==> src/rtl/pipeline_if.sv <==
// Instruction-fetch stage: owns the PC, drives the req/ack fetch port and the IF/ID register.
// Optional misaligned-target trap enabled by defining PIPELINE_IF_MISALIGN_EN.
module pipeline_if #(
  parameter logic [31:0] RESET_PC = 32'h0000_0000
) (
  input  logic        clk,
  input  logic        rst,
  output logic        mem_req_o,
  output logic [31:0] mem_addr_o,
  input  logic        mem_ack_i,
  input  logic [31:0] mem_data_i,
  input  logic [4:0]  stall_i,
  input  logic        branch_i,
  input  logic [31:0] branch_target_i,
  output logic [31:0] inst_o,
  output logic [31:0] pc_o,
  output logic        stall_req_o,
  output logic        misalign_o
);

  localparam int unsigned XLEN = 32;

  typedef enum logic [1:0] {S_FETCH, S_HOLD, S_KILL, S_ERR} state_t;

  state_t            r_state;
  logic [XLEN-1:0]   r_pc;
  logic [XLEN-1:0]   r_buf;
  logic [XLEN-1:0]   r_redirect;
  logic [XLEN-1:0]   r_inst;
  logic [XLEN-1:0]   r_pc_o;
  logic              r_misalign;

  state_t            w_state_n;
  logic [XLEN-1:0]   w_pc_n;
  logic [XLEN-1:0]   w_buf_n;
  logic [XLEN-1:0]   w_redirect_n;
  logic [XLEN-1:0]   w_inst_n;
  logic [XLEN-1:0]   w_pc_o_n;
  logic              w_misalign_n;
  logic              w_deliver;
  logic [XLEN-1:0]   w_deliver_data;
  logic [XLEN-1:0]   w_target;
  logic              w_misaligned;
  logic [XLEN-1:0]   w_pc_inc;
  logic              w_stall;
  logic              w_unused;

`ifdef PIPELINE_IF_MISALIGN_EN
  assign w_target     = branch_target_i;
  assign w_misaligned = branch_i & (branch_target_i[1:0] != 2'b00);
  assign w_unused     = ^{stall_i[4:2], stall_i[0]};
`else
  assign w_target     = {branch_target_i[31:2], 2'b00};
  assign w_misaligned = 1'b0;
  assign w_unused     = ^{stall_i[4:2], stall_i[0], branch_target_i[1:0]};
`endif

  assign w_stall  = stall_i[1];
  assign w_pc_inc = r_pc + XLEN'(4);

  // Next-state, PC and IF/ID register update
  always_comb begin
    w_state_n      = r_state;
    w_pc_n         = r_pc;
    w_buf_n        = r_buf;
    w_redirect_n   = r_redirect;
    w_misalign_n   = r_misalign | w_misaligned;
    w_deliver      = 1'b0;
    w_deliver_data = '0;
    w_inst_n       = '0;
    w_pc_o_n       = r_pc_o;

    case (r_state)
      S_FETCH: begin
        if (mem_ack_i) begin
          if (branch_i) begin
            w_pc_n    = w_target;
            w_state_n = w_misaligned ? S_ERR : S_FETCH;
          end else if (!w_stall) begin
            w_deliver      = 1'b1;
            w_deliver_data = mem_data_i;
            w_pc_n         = w_pc_inc;
          end else begin
            w_buf_n   = mem_data_i;
            w_state_n = S_HOLD;
          end
        end else if (branch_i) begin
          w_redirect_n = w_target;
          w_state_n    = S_KILL;
        end
      end
      S_HOLD: begin
        if (branch_i) begin
          w_pc_n    = w_target;
          w_state_n = w_misaligned ? S_ERR : S_FETCH;
        end else if (!w_stall) begin
          w_deliver      = 1'b1;
          w_deliver_data = r_buf;
          w_pc_n         = w_pc_inc;
          w_state_n      = S_FETCH;
        end
      end
      S_KILL: begin
        // Wrong-path request must complete before the redirect takes effect
        if (branch_i) begin
          w_redirect_n = w_target;
        end
        if (mem_ack_i) begin
          w_pc_n    = branch_i ? w_target : r_redirect;
          w_state_n = w_misalign_n ? S_ERR : S_FETCH;
        end
      end
      default: begin
        w_state_n = S_ERR;
      end
    endcase

    if (branch_i) begin
      w_inst_n = '0;
    end else if (w_stall) begin
      w_inst_n = r_inst;
    end else if (w_deliver) begin
      w_inst_n = w_deliver_data;
      w_pc_o_n = r_pc;
    end
  end

  always_ff @(posedge clk or posedge rst) begin
    if (rst) begin
      r_state    <= S_FETCH;
      r_pc       <= RESET_PC;
      r_buf      <= '0;
      r_redirect <= '0;
      r_inst     <= '0;
      r_pc_o     <= '0;
      r_misalign <= 1'b0;
    end else begin
      r_state    <= w_state_n;
      r_pc       <= w_pc_n;
      r_buf      <= w_buf_n;
      r_redirect <= w_redirect_n;
      r_inst     <= w_inst_n;
      r_pc_o     <= w_pc_o_n;
      r_misalign <= w_misalign_n;
    end
  end

  assign mem_req_o   = ~rst & ((r_state == S_FETCH) | (r_state == S_KILL));
  assign mem_addr_o  = r_pc;
  assign stall_req_o = ~rst & (((r_state == S_FETCH) & ~mem_ack_i) | (r_state == S_KILL));
  assign inst_o      = r_inst;
  assign pc_o        = r_pc_o;
  assign misalign_o  = r_misalign;

endmodule

==> config.mk <==
export PLATFORM = asap7
export DESIGN_NAME = pipeline_if
export DESIGN_NICKNAME = d
export VERILOG_FILES = /design/src/rtl/pipeline_if.sv
export SDC_FILE = /design/constraint.sdc
export NUM_CORES = 1
export LEC_CHECK = 0
export BUFFER_PORTS_ARGS = -buffer_cell BUFx4_ASAP7_75t_R
export CORE_ASPECT_RATIO = 0.6
export CORE_MARGIN = 1.5
export CORE_UTILIZATION = 53
export CORNER = BC
export CTS_BUF_LIST = BUFx4_ASAP7_75t_R
export DETAILED_ROUTE_END_ITERATION = 6
export GPL_ROUTABILITY_DRIVEN = 0
export PLACE_DENSITY = 0.8
export SYNTH_ARGS = -nofsm -noshare
export SYNTH_HDL_FRONTEND = slang
export SYNTH_SLANG_ARGS = --single-unit
==> constraint.sdc <==
# times in ps, capacitances in fF
create_clock -name clk -period 800 [get_ports clk]
set_clock_uncertainty 15 [all_clocks]
set_input_delay 200 -clock clk [delete_from_list [all_inputs] [get_ports clk]]
set_output_delay 200 -clock clk [all_outputs]
set_load 3 [all_outputs]
==> results of run 1 <==
[registers in the layout, summed over array words and instances, names as in the netlist]
name	count
mem_addr_o	32
r_state	2
inst_o	32
pc_o	32
r_buf	32
r_redirect	32
[cell families after synthesis]
family / Yosys count
AOI/OAI and AO/OA: 326
DFF: 162
other: 2
buffers and inverters: 216
and+or+nand+nor: 170
[stage by stage]
stage / power [mW] / instances / utilization / setup slack (ps)
after floorplan: 1.131 / 1037 / - / 166.2
after global placement: 1.304 / 1215 / 0.6337 / 224.1
after detailed placement: 1.314 / 1215 / 0.6337 / 226.1
after CTS: 1.492 / 1247 / 0.6471 / 259.8
after global routing: 1.543 / 1247 / 0.6471 / 229.1
final: 1.495 / 1247 / 0.6471 / 215.4
[final cells by class]
cell class	instances	area, um2
multi-input cells	496	50.52
tie cells	163	7.130
clock buffers	17	1.735
well taps	86	2.508
clock inverters	15	1.327
fillers	1310	80.76
repair buffers	170	17.38
flip-flops and latches	162	61.41
inverters	138	6.065
[per-layer routing]
layer,track usage,vias to the layer above,wire (um)
M1,-,3413,-
M2,0.2831,5315,1187
M3,0.1689,820,1245
M4,0.04081,125,424
M5,0.02835,4,98
M6,0,0,0
M7,0,-,0
[worst min-delay path by stage]
stage	to	slack [ps]	depth (start not counted)
4_1_cts	pc_o[25]	24	1
6_report	pc_o[0]	24	1
3_3_place_gp	pc_o[25]	24	1
3_5_place_dp	pc_o[30]	24	1
2_1_floorplan	r_redirect[0]	23	1
5_1_grt	pc_o[0]	25	1
[worst max-delay path, stage by stage]
cell and delay [ps]:
BUFx4 39, INVx1 36, AND2x2 77, AOI21x1 24
BUFx6f 30, OA211x2 80, AOI21x1 11
[placed cells by master (no fill, tap or decap), types with 2 or more instances in the layout]
cell         instances
BUFx6f               2
OA21x2              80
AOI22x1              4
INVx4                2
OR5x1                5
OAI22x1              6
AOI21x1             41
INVx5                8
INVx1              137
OR2x2               11
BUFx3                4
INVx2                2
OR3x1               16
NOR2x1              40
AO22x1              20
INVx3                4
NOR3x1               3
OR4x2                3
AND2x2               7
BUFx4              181
AO21x1              91
OAI21x1              4
OA211x2              2
AND3x1              35
AO32x1              72
NAND2x1             38
DFFASRHQNx1        162
OR4x1               11
AO22x2               2
TIEHIx1            162
[power breakdown]
group / internal (mW) / total [mW] / switching [mW]
sequential: 0.475 / 0.602 / 0.126
combinational: 0.359 / 0.708 / 0.349
clock: 0.0631 / 0.186 / 0.122
total: 0.898 / 1.50 / 0.597
==> out/metrics.cfg, run 1 <==
[outcome]
outcome = finished clean

[worst_setup_path]
reg2regPathDepth = 6
arrival_ps = 610
timing.rr.start = r_state[0]
cp_max_fo = 93
critPathKind = primary input to register
crit_required_ps = 826
worstSetupStartpoint = branch_i
r2r-end = mem_addr_o[2]
endpoint_kind = register
crit_path_end = mem_addr_o[2]
reg2reg_setup_slack_ps = 374
startpoint_type = primary input

[cts]
cts_resized = 0
clock_latency_ps = 60
cts_root_buffer = BUFx4
numCtsBuffers = 17
cts_tree = done
post-cts-setup-buffer-count = 0
cts_hold_buf = 0
clkSlewWorstSetupHoldPaths_ps = 20
htree_levels = 4
cts.sink_count = 162
clockBufferDepth = 2

[sta]
finalMaxSlewViolations = 0
fin_crit_sh = 0.7308
min_period_ps = 584.6
fmaxAchievable_ghz = 1.710
final_hold_viol_count = 0
whs_ps = 24.31
final-setup-viol-count = 0
rsz0062_at_grt = no
tightest_slew_ps = 245.1
max_slew_margin = 0.2341
tns_ps = 0

[global_route]
grt_overflow = 0
track_usage = 0.1043
grt_pass1_vias = 8254
grt_pass1_wl_mm = 4.506
grt_max_degree = 115

[floorplan]
rows = 43
die-area_um2 = 337.7
io_pins = 172
core-area_um2 = 228.8
die_h_um = 14.85
start_util = 0.5418
die_w_um = 22.75

[final_layout]
n_antenna_cell = 0
drive_above_1_share = 0.2679
stdcell_area_um2 = 148.1
fin_nets = 1221
syn_to_final_growth_pct = 19.43

[synthesis]
ys_warn_count = 1
synth.most_common_cell = DFFASRHQNx1
synth_top_area_share = 0.4953
synthTopCellsByArea = DFFASRHQNx1 50%, AO32x1 6.8%, OA21x2 6.6%
netlist.top_cell.by_area = DFFASRHQNx1
synth_xor_area_frac = 0
ys_ff_latch = 162
synth-simple-area-share = 0.1250
avgSynthCellArea_um2 = 0.1415
synth_commonest_cells = 162 x DFFASRHQNx1, 138 x INVx1, 91 x AO21x1, 80 x OA21x2, 73 x BUFx2
netlist_instances = 876
synth_ff_type = DFFASRHQNx1
ys_seq_area_frac = 0.4953
synth_compound_area_frac = 0.2825
synth_cell_types = 32
syn-cell-area_um2 = 124.0
synth_comb_area_leader = compound AO/OA/AOI/OAI gates
synthArstFlopShare = 1.000
synth_fa_ha_area_frac = 0

[detailed_routing]
drt_iter0_markers = 260
routedWlPerCell_um = 2.370
via_per_inst = 7.760
drc = 0
ant_nets = 0
drt_pass1_iterations = 4
vias = 9677
totalWireLength_mm = 2.956

[min_path]
hold_start = pc_o[0]
hold_path.class = register to register

[power]
ir_worst_vdd_mv = 4.482
p_leak_nw = 67.35
p_per_area_nw_per_um2 = 10100

[place]
dp_hpwl_mm = 2.062
io_buffers = 164
place_area_um2 = 145.0

[job]
drv_cap = 0

No activity file was read; power rests on OpenSTA's default activity.
==> run 2, diff against run 1 <==
--- a/config.mk
+++ b/config.mk
@@ -5,6 +5,7 @@
 export SDC_FILE = /design/constraint.sdc
 export NUM_CORES = 1
 export LEC_CHECK = 0
+export ABC_AREA = 1
 export BUFFER_PORTS_ARGS = -buffer_cell BUFx4_ASAP7_75t_R
 export CORE_ASPECT_RATIO = 0.6
 export CORE_MARGIN = 1.5
==> constraint.sdc (replaced) <==
# times in ps, capacitances in fF
create_clock -name clk -period 536 [get_ports clk]
set_clock_uncertainty 15 [all_clocks]
set_input_delay 134 -clock clk [delete_from_list [all_inputs] [get_ports clk]]
set_output_delay 134 -clock clk [all_outputs]
set_load 3 [all_outputs]
==> out/metrics.cfg, run 2 <==
[outcome]
outcome = finished clean

[sta]
final_hold_viol_count = 0
whs_ps = 28.96
fmaxAchievable_ghz = 2.371
final-setup-viol-count = 0
fin_crit_sh = 0.7868
max_slew_margin = 0.4740
tns_ps = 0
finalMaxSlewViolations = 0
tightest_slew_ps = 168.3
min_period_ps = 421.7
rsz0062_at_grt = no

[floorplan]
die_h_um = 15.12
die_w_um = 23.20
die-area_um2 = 350.8
io_pins = 172
core-area_um2 = 239.3
rows = 44
start_util = 0.5424

[synthesis]
netlist.top_cell.by_area = DFFASRHQNx1
synth_ff_type = DFFASRHQNx1
synthArstFlopShare = 1.000
syn-cell-area_um2 = 129.8
avgSynthCellArea_um2 = 0.1371
ys_ff_latch = 162
ys_warn_count = 1
synth.most_common_cell = DFFASRHQNx1
synthTopCellsByArea = DFFASRHQNx1 47%, AO21x1 9.7%, NOR2x1 7.5%
synth_top_area_share = 0.4732
synth_commonest_cells = 162 x DFFASRHQNx1, 144 x AO21x1, 137 x INVx1, 112 x NOR2x1, 65 x AND3x1
synth_cell_types = 34
ys_seq_area_frac = 0.4732
netlist_instances = 947

[worst_setup_path]
cpPeakStageDelay_ps = 66
r2r-end = mem_addr_o[8]
critPathKind = primary input to register
path_cells = BUFx4 -> INVx1 -> AND3x2 -> NOR2x2 -> INVx2 -> AO21x1 -> OA21x2
cp_slowest_cell = INVx1
reg2reg_setup_slack_ps = 203
endpoint_kind = register
crit_required_ps = 564
startpoint_type = primary input
crit_path_end = mem_addr_o[4]
cp_max_fo = 59
worstSetupStartpoint = branch_i
arrival_ps = 450
timing.rr.start = r_state[0]
reg2regPathDepth = 7

[detailed_routing]
drc = 0
ant_nets = 0
route.layer.m2.wl_mm = 1.240
totalWireLength_mm = 3.041
via_per_inst = 7.433
drt_pass1_iterations = 4
routedWlPerCell_um = 2.273
vias = 9945
wl_m4_um = 492
wl_m3_mm = 1.183
drt_iter0_markers = 324

[cts]
post-cts-setup-buffer-count = 0
cts.sink_count = 162
clock_latency_ps = 60
htree_levels = 4
cts_tree = done
clockBufferDepth = 2
cts_hold_buf = 0
numCtsBuffers = 17
cts_root_buffer = BUFx4
cts_resized = 0
clkSlewWorstSetupHoldPaths_ps = 20

[final_layout]
fin_nets = 1310
stdcell_area_um2 = 154.6
syn_to_final_growth_pct = 19.14
n_fill_cell = 1295
drive_above_1_share = 0.2248
n_antenna_cell = 0
stdcell_count = 1338
final_common_cell = BUFx4
layout.cells.most_common_list = 181 x BUFx4, 162 x DFFASRHQNx1, 162 x TIEHIx1

[global_route]
grt_pass1_vias = 8307
track_usage = 0.1038
grt_pass1_wl_mm = 4.594
grt_overflow = 0
grt_max_degree = 67

[place]
dp_hpwl_mm = 2.239
io_buffers = 164
place_area_um2 = 151.4
placed_cells = 1306

[power]
p_leak_nw = 69.91
power_mw = 2.157
p_per_area_nw_per_um2 = 13950
ir_worst_vdd_mv = 4.460

[min_path]
hold_path.class = register to register

[job]
drv_cap = 0

run 2: cells by family after synthesis:
kind of cell              Yosys count  synth area share
buffers and inverters             208           0.09414
and+or+nand+nor                   276            0.1923
DFF                               162            0.4732
other                               2         0.0006740
AOI/OAI and AO/OA                 295            0.2346
xor gates and xnor gates            4          0.005167
run 2: power breakdown:
part	total, mW	switching [mW]	leakage (nW)	internal [mW]
Clock	0.277	0.183	2.29	0.0943
Sequential	0.789	0.133	18.0	0.656
Combinational	1.09	0.614	49.7	0.477
Total	2.16	0.930	69.9	1.23
run 2: layout make-up:
cell class / instances / area, um2 / area share
flip-flops and latches: 162 / 61.41 / 0.3971
tie cells: 163 / 7.130 / 0.04611
clock inverters: 15 / 1.545 / 0.009994
multi-input cells: 575 / 56.07 / 0.3626
repair buffers: 173 / 17.64 / 0.1141
clock buffers: 17 / 1.735 / 0.01122
well taps: 88 / 2.566 / 0.01659
inverters: 145 / 6.532 / 0.04224
run 2: layer usage:
metal,global-route usage,share of wire,vias up
M1,-,-,3538
M2,0.2880,0.41,5441
M3,0.1564,0.39,854
M4,0.04061,0.16,112
M5,0.03370,0.041,0
M6,0,0,0
M7,0,0,-
run 2: how the worst min path moves through the flow:
stage | start | to | slack, ps | cells past startpoint
finish | mem_addr_o[5] | mem_addr_o[5] | 29 | 1
detailed placement | mem_addr_o[5] | mem_addr_o[5] | 29 | 1
CTS | mem_addr_o[5] | mem_addr_o[5] | 29 | 1
global placement | mem_addr_o[5] | mem_addr_o[5] | 28 | 1
floorplan | mem_addr_o[5] | mem_addr_o[5] | 26 | 1
global route | mem_addr_o[5] | mem_addr_o[5] | 31 | 1
run 2: critical path: cells and delay by family:
| family | cells | cell delay [ps] |
|---|---|---|
| compound gates | 2 | 42 |
| buf+inv | 3 | 163 |
| simple gates | 2 | 82 |
run 2: stage by stage:
| stage | util | setup slack [ps] |
|---|---|---|
| floorplan | - | 82.73 |
| global placement | 0.6325 | 64.94 |
| detailed placement | 0.6325 | 59.52 |
| CTS | 0.6462 | 119.7 |
| global route | 0.6462 | 106.0 |
| finish | 0.6462 | 114.3 |
==> run 3, diff against run 2 <==
==> config.mk (replaced) <==
export PLATFORM = asap7
export DESIGN_NAME = pipeline_if
export DESIGN_NICKNAME = d
export VERILOG_FILES = /design/src/rtl/pipeline_if.sv
export SDC_FILE = /design/constraint.sdc
export NUM_CORES = 1
export LEC_CHECK = 0
export ABC_AREA = 0
export BUFFER_PORTS_ARGS = -buffer_cell BUFx4_ASAP7_75t_R
export CORE_ASPECT_RATIO = 0.6
export CORE_MARGIN = 1.5
export CORE_UTILIZATION = 58
export CORNER = BC
export CTS_BUF_LIST = BUFx4_ASAP7_75t_R
export DETAILED_ROUTE_END_ITERATION = 6
export GPL_ROUTABILITY_DRIVEN = 0
export PLACE_DENSITY = 0.83
export SYNTH_ARGS = -nofsm -noshare
export SYNTH_HDL_FRONTEND = slang
export SYNTH_SLANG_ARGS = --single-unit
==> constraint.sdc (replaced) <==
# times in ps, capacitances in fF
create_clock -name clk -period 425 [get_ports clk]
set_clock_uncertainty 15 [all_clocks]
set_input_delay 106.25 -clock clk [delete_from_list [all_inputs] [get_ports clk]]
set_output_delay 106.25 -clock clk [all_outputs]
set_load 3 [all_outputs]
==> out/metrics.cfg, run 3 (synthesized netlist as in run 1, its figures left out) <==
[detailed_routing]
wl_m3_mm = 1.236
drt_pass1_iterations = 4
ant_nets = 0
wl_m4_um = 502
route.layer.m2.wl_mm = 1.062
vias = 9685
via_per_inst = 7.736
drc = 0
routedWlPerCell_um = 2.330
totalWireLength_mm = 2.917
drt_iter0_markers = 461

[outcome]
outcome = finished clean

[sta]
tightest_slew_ps = 278.2
fin_crit_sh = 0.7491
final_hold_viol_count = 0
tns_ps = 0
rsz0062_at_grt = no
min_period_ps = 318.4
finalMaxSlewViolations = 0
fmaxAchievable_ghz = 3.141
final-setup-viol-count = 0
max_slew_margin = 0.1308

[worst_setup_path]
path_cells = BUFx4 -> INVx1 -> OA21x2 -> AND2x2 -> BUFx4
timing.rr.start = r_state[0]
cp_slowest_cell = OA21x2
path_buf_inv = 3
cpLargestDelayFamily = buffers and inverters
cpPeakStageDelay_ps = 23
crit_top_cell = BUFx4
cp_max_fo = 4
r2r-end = r_redirect[6]
startpoint_type = primary input
critPathKind = primary input to output pin
arrival_ps = 197
reg2reg_setup_slack_ps = 140
crit_required_ps = 304
reg2regPathDepth = 6
endpoint_kind = output pin

[floorplan]
die-area_um2 = 313.4
die_w_um = 21.88
die_h_um = 14.33
core-area_um2 = 208.6
start_util = 0.5943
io_pins = 172
rows = 41

[place]
io_buffers = 164
dp_hpwl_mm = 2.074

[min_path]
hold_start = pc_o[26]
min_to = pc_o[26]
min_path_cells = 1
hold_path.class = register to register

[cts]
cts_resized = 0
numCtsBuffers = 17
htree_levels = 4
post-cts-setup-buffer-count = 0
cts_root_buffer = BUFx4
clock_latency_ps = 56
clkSlewWorstSetupHoldPaths_ps = 18
clockBufferDepth = 2
cts_tree = done
cts_hold_buf = 0
cts.sink_count = 162

[power]
p_clk_frac = 0.117
p_switching_mw = 1.091
p_int_mw = 1.695
p_comb_frac = 0.482
ir_worst_vdd_mv = 6.885
p_leak_nw = 68.07
switching_share = 0.3916
power_frac_seq = 0.401
p_per_area_nw_per_um2 = 18730

[global_route]
track_usage = 0.1102
grt_max_degree = 122
grt_overflow = 0
grt_pass1_wl_mm = 4.460
grt_pass1_vias = 8220

[final_layout]
n_fill_cell = 1103
drive_above_1_share = 0.2735
syn_to_final_growth_pct = 19.97
fin_util = 0.7130
final_common_cell = BUFx4
fin_nets = 1232
layout.cells.most_common_list = 186 x BUFx4, 162 x DFFASRHQNx1, 162 x TIEHIx1
n_antenna_cell = 0

[job]
drv_cap = 0

-- run 3: cell count changes in the layout (fill, tap and decap cells not counted), moves of 26 or more --
cell,before,now
AOI21x1,15,41
OA21x2,19,80
AO32x1,35,72
NOR2x1,112,40
AND3x1,65,35
AO21x1,144,91
-- run 3: power groups by stage --
stage               combinational (mW)  clock [mW]  sequential, mW
finish                            1.34       0.326            1.12
detailed placement                1.34           0            1.13
CTS                               1.34       0.327            1.11
floorplan                         1.05           0            1.08
global route                      1.40       0.344            1.13
global placement                  1.33           0            1.12
-- run 3: how the worst max path moves through the flow --
stage               start          end  slack (ps)  depth (start not counted)
6_report        mem_ack_i  stall_req_o         107                          5
3_3_place_gp     branch_i     pc_o[29]          74                          6
3_5_place_dp     branch_i     pc_o[18]          69                          6
2_1_floorplan         rst    mem_req_o          41                          2
4_1_cts        r_state[0]  stall_req_o         107                          3
5_1_grt        r_state[0]  stall_req_o          99                          3
-- run 3: layout make-up --
class	count	area (um2)	area share
sequential	162	61.41	0.4129
multi-input combinational	496	50.52	0.3396
timing repair buffer	181	18.46	0.1241
tie	163	7.130	0.04793
inverter	138	6.065	0.04078
tap	82	2.391	0.01608
clock buffer	22	2.245	0.01510
clock inverter	8	0.5249	0.003529
-- run 3: metal layers --
layer | part of all wire | vias to the layer above | GRT usage
M1 | - | 3433 | -
M2 | 0.36 | 5208 | 0.2824
M3 | 0.42 | 923 | 0.1819
M4 | 0.17 | 121 | 0.05595
M5 | 0.039 | 0 | 0.03109
M6 | 0 | 0 | 0
M7 | 0 | - | 0
-- run 3: per-stage QoR --
step	instances	instance area, um2	setup WS [ps]	total power, mW	hold WS (ps)
5_1_grt	1252	148.7	99.02	2.876	25.65
6_report	1252	148.7	106.6	2.786	24.24
4_1_cts	1252	148.7	106.8	2.784	24.50
3_5_place_dp	1222	146.0	68.98	2.471	24.42
3_3_place_gp	1222	146.0	73.91	2.451	24.21
2_1_floorplan	1037	131.1	41.06	2.127	23.02
